===== config.mk =====
export PLATFORM = ihp-sg13g2
export DESIGN_NAME = mcs4_cycle_counter
export DESIGN_NICKNAME = d
export VERILOG_FILES = /design/src/rtl/mcs4_pkg.sv /design/src/rtl/mcs4_cycle_counter.sv
export SDC_FILE = /design/constraint.sdc
export NUM_CORES = 1
export LEC_CHECK = 0
export ABC_AREA = 0
export BUFFER_PORTS_ARGS = -buffer_cell sg13g2_buf_2
export CELL_PAD_IN_SITES_DETAIL_PLACEMENT = 0
export CELL_PAD_IN_SITES_GLOBAL_PLACEMENT = 2
export CORE_AREA = 18 18 81 84
export DETAILED_ROUTE_END_ITERATION = 6
export DIE_AREA = 0 0 99 102
export PLACE_DENSITY = 0.3
export SLEW_MARGIN = 20
export SYNTH_ARGS = -nofsm -noshare
export SYNTH_HDL_FRONTEND = slang
export SYNTH_SLANG_ARGS = --single-unit
export TNS_END_PERCENT = 1

===== constraint.sdc =====
create_clock -name clock -period 0.8 [get_ports clock]
set_input_delay 0.08 -clock clock [delete_from_list [all_inputs] [get_ports clock]]
set_output_delay 0.08 -clock clock [all_outputs]
set_load 0.03 [all_outputs]

===== src/rtl/mcs4_pkg.sv =====
// rtl/mcs4_pkg.sv - shared MCS-4 bus phase encoding and ROM I/O opcodes
package mcs4_pkg;

  typedef enum logic [2:0] {
    A1 = 3'd0,
    A2 = 3'd1,
    A3 = 3'd2,
    M1 = 3'd3,
    M2 = 3'd4,
    X1 = 3'd5,
    X2 = 3'd6,
    X3 = 3'd7
  } phase_t;

  localparam logic [3:0] OP_WRR = 4'h2;
  localparam logic [3:0] OP_RDR = 4'hA;

endpackage


===== src/rtl/mcs4_cycle_counter.sv =====
// rtl/mcs4_cycle_counter.sv - eight-phase bus cycle counter shared with test_ram
module mcs4_cycle_counter
  import mcs4_pkg::*;
(
  input  logic   clock,
  input  logic   reset,
  input  logic   halt,
  output phase_t cycle
);

  phase_t cycle_next;

  always_ff @(posedge clock) begin
    if (reset) cycle <= A1;
    else       cycle <= cycle_next;
  end

  // 3-bit arithmetic wraps X3 back to A1 on its own
  always_comb begin
    cycle_next = cycle;
    if (!halt) cycle_next = phase_t'(cycle + 3'd1);
  end

endmodule


===== ihp-sg13g2_excerpts/config.mk =====
# From ihp-sg13g2/config.mk (excerpt)
# A value set with ?= is a default, which the design's own settings replace.
export DONT_USE_CELLS += \
sg13g2_lgcp_1 \
sg13g2_sighold \
sg13g2_slgcp_1 \
sg13g2_dfrbp_2
export CORE_MARGIN ?= 17.5
export PLACE_DENSITY ?= 0.65
export MIN_ROUTING_LAYER    ?= Metal2
export MAX_ROUTING_LAYER    ?= Metal5

===== ihp-sg13g2_excerpts/tech.lef =====
# From ihp-sg13g2/lef/sg13g2_tech.lef (excerpt)
LAYER Metal2
  TYPE ROUTING ;
  DIRECTION VERTICAL ;
  PITCH 0.48 ;
  WIDTH 0.20 ;
END Metal2
LAYER Metal3
  TYPE ROUTING ;
  DIRECTION HORIZONTAL ;
  PITCH 0.42 ;
  WIDTH 0.20 ;
END Metal3
LAYER Metal4
  TYPE ROUTING ;
  DIRECTION VERTICAL ;
  PITCH 0.48 ;
  WIDTH 0.20 ;
END Metal4
LAYER Metal5
  TYPE ROUTING ;
  DIRECTION HORIZONTAL ;
  PITCH 0.42 ;
  WIDTH 0.20 ;
END Metal5
# From ihp-sg13g2/lef/sg13g2_stdcell.lef (excerpt)
SITE CoreSite
  CLASS CORE ;
  SIZE 0.48 BY 3.78 ;
END CoreSite

===== ihp-sg13g2_excerpts/setRC.tcl =====
# From ihp-sg13g2/setRC.tcl (excerpt)
# kohm/um and pF/um, for estimates until the routed wires are extracted.
set_layer_rc -layer Metal2 -resistance 2.53519E-03 -capacitance 1.69121E-04
set_layer_rc -layer Metal3 -resistance 1.54329E-03 -capacitance 1.82832E-04
set_layer_rc -layer Metal4 -resistance 6.31424E-04 -capacitance 1.66454E-04
set_layer_rc -layer Metal5 -resistance 6.84051E-04 -capacitance 8.57431E-05
set_wire_rc -signal -resistance 2.07259E-03 -capacitance 1.73072E-04
set_wire_rc -clock -resistance 2.48603E-03 -capacitance 1.44812E-04

===== ihp-sg13g2_excerpts/cells.lib =====
/* Excerpt of the cell library that the flow read, with its values unchanged. Cells: for some kinds
   of gate, the type with the most instances after synthesis. Some cells of the worst setup path
   after layout are included. Delay tables are given for some arcs of that path, cut to the rows and
   columns near its slews and loads. Where several tables fit an arc's edges, the slowest sets its
   delay; tables that set no delay on this path are left out. Other cells, attributes and tables are
   omitted. */
/* ihp-sg13g2/lib/sg13g2_stdcell_typ_1p20V_25C.lib */
library (sg13g2_stdcell_typ_1p20V_25C) {
  delay_model : table_lookup;
  capacitive_load_unit (1,pf);
  leakage_power_unit : "1pW";
  time_unit : "1ns";
  voltage_unit : "1V";
  nom_temperature : 25;
  nom_voltage : 1.2;
  operating_conditions (sg13g2_stdcell_typ_1p20V_25C) {
    process : 1;
    temperature : 25;
    voltage : 1.2;
  }
  lu_table_template (TIMING_DELAY_7x7ds1) {
    variable_1 : input_net_transition;
    variable_2 : total_output_net_capacitance;
  }
  cell (sg13g2_dfrbpq_1) {
    area : 48.9888;
    cell_leakage_power : 510.516;
    pin (Q) {
      direction : "output";
      function : "IQ";
      timing () {
        related_pin : "CLK";
        timing_sense : non_unate;
        timing_type : rising_edge;
        cell_rise (TIMING_DELAY_7x7ds1) {
          index_1 ("0.0186, 0.0966, 0.174");
          index_2 ("0.001, 0.0234, 0.039");
          values ( \
            "0.156312, 0.221556, 0.264872", \
            "0.193883, 0.259702, 0.303134", \
            "0.219552, 0.28525, 0.328671" \
          );
        }
      }
    }
    pin (CLK) {
      direction : "input";
      capacitance : 0.00276968;
      rise_capacitance : 0.00296935;
      fall_capacitance : 0.00253673;
    }
    pin (D) {
      direction : "input";
      capacitance : 0.00141962;
      rise_capacitance : 0.00140953;
      fall_capacitance : 0.00142972;
    }
    pin (RESET_B) {
      direction : "input";
      capacitance : 0.00508666;
      rise_capacitance : 0.00509659;
      fall_capacitance : 0.00507838;
    }
    ff (IQ,IQN) {
      clear : "RESET_B'";
      clocked_on : "CLK";
      next_state : "D";
    }
  }
  cell (sg13g2_nand3b_1) {
    area : 12.7008;
    cell_leakage_power : 134.524;
    pin (Y) {
      direction : "output";
      function : "!(!A_N*B*C)";
      timing () {
        related_pin : "C";
        timing_sense : negative_unate;
        timing_type : combinational;
        cell_fall (TIMING_DELAY_7x7ds1) {
          index_1 ("0.0186, 0.0966");
          index_2 ("0.001, 0.0234");
          values ( \
            "0.0602347, 0.196311", \
            "0.0852217, 0.226951" \
          );
        }
      }
    }
    pin (A_N) {
      direction : "input";
      capacitance : 0.00222256;
      rise_capacitance : 0.00225252;
      fall_capacitance : 0.00219259;
    }
    pin (B) {
      direction : "input";
      capacitance : 0.00297309;
      rise_capacitance : 0.00307879;
      fall_capacitance : 0.00286738;
    }
    pin (C) {
      direction : "input";
      capacitance : 0.00298984;
      rise_capacitance : 0.00311115;
      fall_capacitance : 0.00286853;
    }
  }
  cell (sg13g2_nor2_1) {
    area : 7.2576;
    pin (Y) {
      direction : "output";
      function : "!(A+B)";
      timing () {
        related_pin : "B";
        timing_sense : negative_unate;
        timing_type : combinational;
        cell_rise (TIMING_DELAY_7x7ds1) {
          index_1 ("0.0186, 0.0966");
          index_2 ("0.001, 0.0234");
          values ( \
            "0.0354437, 0.167884", \
            "0.0583183, 0.203188" \
          );
        }
      }
    }
    pin (A) {
      direction : "input";
      capacitance : 0.00304068;
      rise_capacitance : 0.00301218;
      fall_capacitance : 0.00306918;
    }
    pin (B) {
      direction : "input";
      capacitance : 0.00291906;
      rise_capacitance : 0.00299277;
      fall_capacitance : 0.00284534;
    }
  }
  cell (sg13g2_nor2b_1) {
    area : 9.072;
    cell_leakage_power : 130.258;
    pin (Y) {
      direction : "output";
      function : "!(A+!B_N)";
    }
    pin (A) {
      direction : "input";
      capacitance : 0.00292348;
      rise_capacitance : 0.00299738;
      fall_capacitance : 0.00284958;
    }
    pin (B_N) {
      direction : "input";
      capacitance : 0.00226593;
      rise_capacitance : 0.00229613;
      fall_capacitance : 0.00223574;
    }
  }
  cell (sg13g2_tiehi) {
    area : 7.2576;
    cell_leakage_power : 58.0661;
    pin (L_HI) {
      direction : "output";
      function : "1";
    }
  }
  cell (sg13g2_xnor2_1) {
    area : 14.5152;
    cell_leakage_power : 194.767;
    pin (Y) {
      direction : "output";
      function : "!(A^B)";
    }
    pin (A) {
      direction : "input";
      capacitance : 0.00562179;
      rise_capacitance : 0.00565498;
      fall_capacitance : 0.0055886;
    }
    pin (B) {
      direction : "input";
      capacitance : 0.00508831;
      rise_capacitance : 0.00510961;
      fall_capacitance : 0.00506701;
    }
  }
  cell (sg13g2_xor2_1) {
    area : 14.5152;
    pin (X) {
      direction : "output";
      function : "(A^B)";
      timing () {
        related_pin : "B";
        timing_sense : positive_unate;
        timing_type : combinational;
        when : "!A";
        cell_fall (TIMING_DELAY_7x7ds1) {
          index_1 ("0.0966, 0.174");
          index_2 ("0.001, 0.0234, 0.039");
          values ( \
            "0.112178, 0.174534, 0.210026", \
            "0.133433, 0.197358, 0.233275" \
          );
        }
      }
    }
    pin (A) {
      direction : "input";
      capacitance : 0.00574527;
      rise_capacitance : 0.00581365;
      fall_capacitance : 0.00567688;
    }
    pin (B) {
      direction : "input";
      capacitance : 0.00513561;
      rise_capacitance : 0.00521677;
      fall_capacitance : 0.00505445;
    }
  }
}

The excerpt's cells in the synthesized netlist.
Instances and area: dfrbpq_1 (count 3, area of all instances 147.0 µm²); nor2b_1 (count 2, area of all instances 18.1 µm²); nor2_1 (count 2, area of all instances 14.5 µm²); xnor2_1 (count 1, area of all instances 14.5 µm²); xor2_1 (count 1, area of all instances 14.5 µm²); nand3b_1 (count 1, area of all instances 12.7 µm²); tiehi (count 1, area of all instances 7.3 µm²); types not in the excerpt (1) (count 1, area of all instances 9.1 µm²); total (count 12, area of all instances 237.7 µm²).

Cell delays on the worst setup path of the routed design. With extracted wires. A load is pins plus wire; the timer also models wire resistance, so a delay can differ from the table's value at that load.

Path type: reg-to-reg. Launch clock arrival: 0.1370 ns.

Arc by arc: dfrbpq_1 (arc CLK to Q, edge in and out rise to rise, input wire delay 0.0000 ns, input slew 0.0322 ns, fanout 3, load 0.0153 pF, cell delay 0.2044 ns, output arrival 0.3415 ns); nand3b_1 (arc C to Y, edge in and out rise to fall, input wire delay 0.0001 ns, input slew 0.0703 ns, fanout 1, load 0.0102 pF, cell delay 0.1339 ns, output arrival 0.4755 ns); xor2_1 (arc B to X, edge in and out fall to fall, input wire delay 0.0002 ns, input slew 0.1099 ns, fanout 1, load 0.0040 pF, cell delay 0.1243 ns, output arrival 0.6000 ns); nor2_1 (arc B to Y, edge in and out fall to rise, input wire delay 0.0000 ns, input slew 0.0590 ns, fanout 1, load 0.0025 pF, cell delay 0.0564 ns, output arrival 0.6565 ns).

Arrival: 0.6565 ns. Required time: 0.8174 ns. Setup slack: 0.1610 ns.

==> impl_metrics.env <==
export IMPL_netlist_area_um2=238
export IMPL_wl_per_cell_um=23.1
export IMPL_r2r_slack_ns=0.16
export IMPL_grtUsageTotal=0.00970
export IMPL_critPathLaunch="cycle[1]$_SDFFE_PP0N_"
export IMPL_cts_setup_buffers=0
export IMPL_final_cell_mix="buf_2, dfrbpq_1, tiehi"
export IMPL_period_share=0.799
export IMPL_yosys_area_top_type="dfrbpq_1"
export IMPL_antenna_found_initial=0
export IMPL_drive_gt1_frac=0.348
export IMPL_crit_path_end_kind="flop"
export IMPL_nWellTaps=0
export IMPL_status="finished, final reports clean"
export IMPL_die_y_um=102
export IMPL_hold_class="primary input to flop"
export IMPL_htreeDepth=1
export IMPL_clock_latency_ns=0.14
export IMPL_relSlewSlack=0.956
export IMPL_utilization=0.0824
export IMPL_grt_pass1_vias=130
export IMPL_synthToLayoutAreaGrowth_pct=38.9
export IMPL_path_class="flop to flop"
export IMPL_cp_slowest_cell="dfrbpq_1"
export IMPL_largest_register_ffs=3
export IMPL_cts_max_path_buffers=2
export IMPL_antenna_left=0
export IMPL_synth_distinct_cells=8
export IMPL_placedInstanceArea_um2=298
export IMPL_die_area_um2=10100
export IMPL_wirelength_um=532
export IMPL_dp_cells=19
export IMPL_rsz0062_at_grt="false"
export IMPL_cts_resized_gates=0
export IMPL_cap_violations=0
export IMPL_setup_viol=0
export IMPL_cts_tree="done"
export IMPL_io_buffers=5
export IMPL_top_register="cycle"
export IMPL_cts_clk_slew_worst_paths_ns=0.03
export IMPL_cts_hold_buf=0
export IMPL_clock_fmax_mhz=1560
export IMPL_power_density_nw_per_um2=1140
export IMPL_final_cells=23
export IMPL_tightestPinTransition_ns=0.110
export IMPL_viasPerCell=4.57
export IMPL_grt_first_pass_wirelength_um=820
export IMPL_cts_buffers=3
export IMPL_ir_drop_v=0.00238
export IMPL_gp_congestion=0.464
export IMPL_setup_tns_final_ns=0
export IMPL_grt_max_degree=5
export IMPL_finalNetCount=27
export IMPL_first_pass_iters=2
export IMPL_vias=105
export IMPL_register_area_um2=147
export IMPL_hold_viol_final=0
export IMPL_cp_data_required_time_ns=0.82
export IMPL_n_antenna_cell=0
export IMPL_numClockSinks=3
export IMPL_fin_worst_skew_ns=0.00373
export IMPL_fin_area_um2=330
export IMPL_drtIter0Drc=8
export IMPL_fill_cells=313
export IMPL_critPathCapture="cycle[2]$_SDFFE_PP0N_"
export IMPL_max_stage_delay_ns=0.20
export IMPL_yosysWarnings=1
export IMPL_slew_violations=0
export IMPL_die_w_um=99
export IMPL_final_common_cell="buf_2"
export IMPL_synth_area_leaders="dfrbpq_1, nor2b_1, nor2_1"
export IMPL_netlist_instances=12
export IMPL_period_needed_ns=0.639
export IMPL_top_regs="cycle x3"
export IMPL_pin_count=6
export IMPL_timing_rr_start="cycle[1]$_SDFFE_PP0N_"
export IMPL_gr_total_overflow=0
export IMPL_worstReg2RegEnd="cycle[2]$_SDFFE_PP0N_"
export IMPL_path_cells="nand3b_1 > xor2_1 > nor2_1"
export IMPL_synth_top_area_frac=0.618
export IMPL_row_count=17
export IMPL_arrival_ns=0.66
export IMPL_core_um2=4010
export IMPL_reg2regPathDepth=3
export IMPL_route_detailed_drc=0
export IMPL_multiInputGateArea_um2=83.5
export IMPL_root_buffer="buf_2"
export IMPL_ys_seq_area_frac=0.618
export IMPL_start_kind="flop"
export IMPL_p_leak_nw=229
export IMPL_drv_fanout=0
export IMPL_fin_hold_ws_ns=0.0795
export IMPL_worstPathMaxFanout=3
export IMPL_start_util=0.0593
export IMPL_synth_area_per_cell_um2=19.8
export IMPL_yosys_register_bits=3
## cells in the mapped netlist
| cell | instances |
|---|---|
| tiehi | 1 |
| dfrbpq_1 | 3 |
| nand3b_1 | 1 |
| nor2_1 | 2 |
| xnor2_1 | 1 |
| nor3_1 | 1 |
| nor2b_1 | 2 |
| xor2_1 | 1 |
## worst max-delay path, delay by kind of cell, from the launching register on
family           cells  cell delay, ns
flip-flops           1            0.20
AND/OR/NAND/NOR      2            0.19
XOR/XNOR             1            0.12
## per-layer routing
layer   routed length [um]  global-route usage  part of all wire  up-vias
Metal1                   -                   -                 -       58
Metal2                 150              0.0122              0.28       47
Metal3                 382              0.0249              0.72        0
Metal4                   0                   0                 0        0
Metal5                   0                   0                 0        -
## cells by family after synthesis
| group | synth area share |
|---|---|
| xor gates and xnor gates | 0.122 |
| DFF | 0.618 |
| other | 0.0305 |
| and+or+nand+nor | 0.229 |
## worst min-delay path by stage
stage               cells past startpoint  slack (ns)               endpoint   from
floorplan                               1        0.14  cycle[1]$_SDFFE_PP0N_  reset
global route                            2        0.08  cycle[2]$_SDFFE_PP0N_  reset
global placement                        2        0.22  cycle[1]$_SDFFE_PP0N_  reset
CTS                                     2        0.07  cycle[1]$_SDFFE_PP0N_  reset
finish                                  2        0.08  cycle[2]$_SDFFE_PP0N_  reset
detailed placement                      2        0.22  cycle[2]$_SDFFE_PP0N_  reset
## area by class of cell
type / instances / share of cell area
repair buffers: 5 / 0.137
multi-input cells: 8 / 0.253
clock buffers: 3 / 0.0824
flip-flops and latches: 3 / 0.445
clock inverters: 1 / 0.0165
tie cells: 3 / 0.0659
## stage by stage
| stage | setup WS [ns] | power [W] |
|---|---|---|
| final | 0.161 | 0.000377 |
| after global routing | 0.0838 | 0.000401 |
| after CTS | 0.162 | 0.000383 |
| after detailed placement | 0.179 | 0.000251 |
| after global placement | 0.181 | 0.000250 |
| after floorplan | 0.122 | 0.000237 |
## where the power goes
| part | internal, W | switching, W |
|---|---|---|
| clock | 0.0000769 | 0.0000505 |
| combinational | 0.0000138 | 0.0000180 |
| sequential | 0.000213 | 0.00000457 |
| total | 0.000304 | 0.0000730 |
Note: power is estimated with default switching activity, not from simulation.
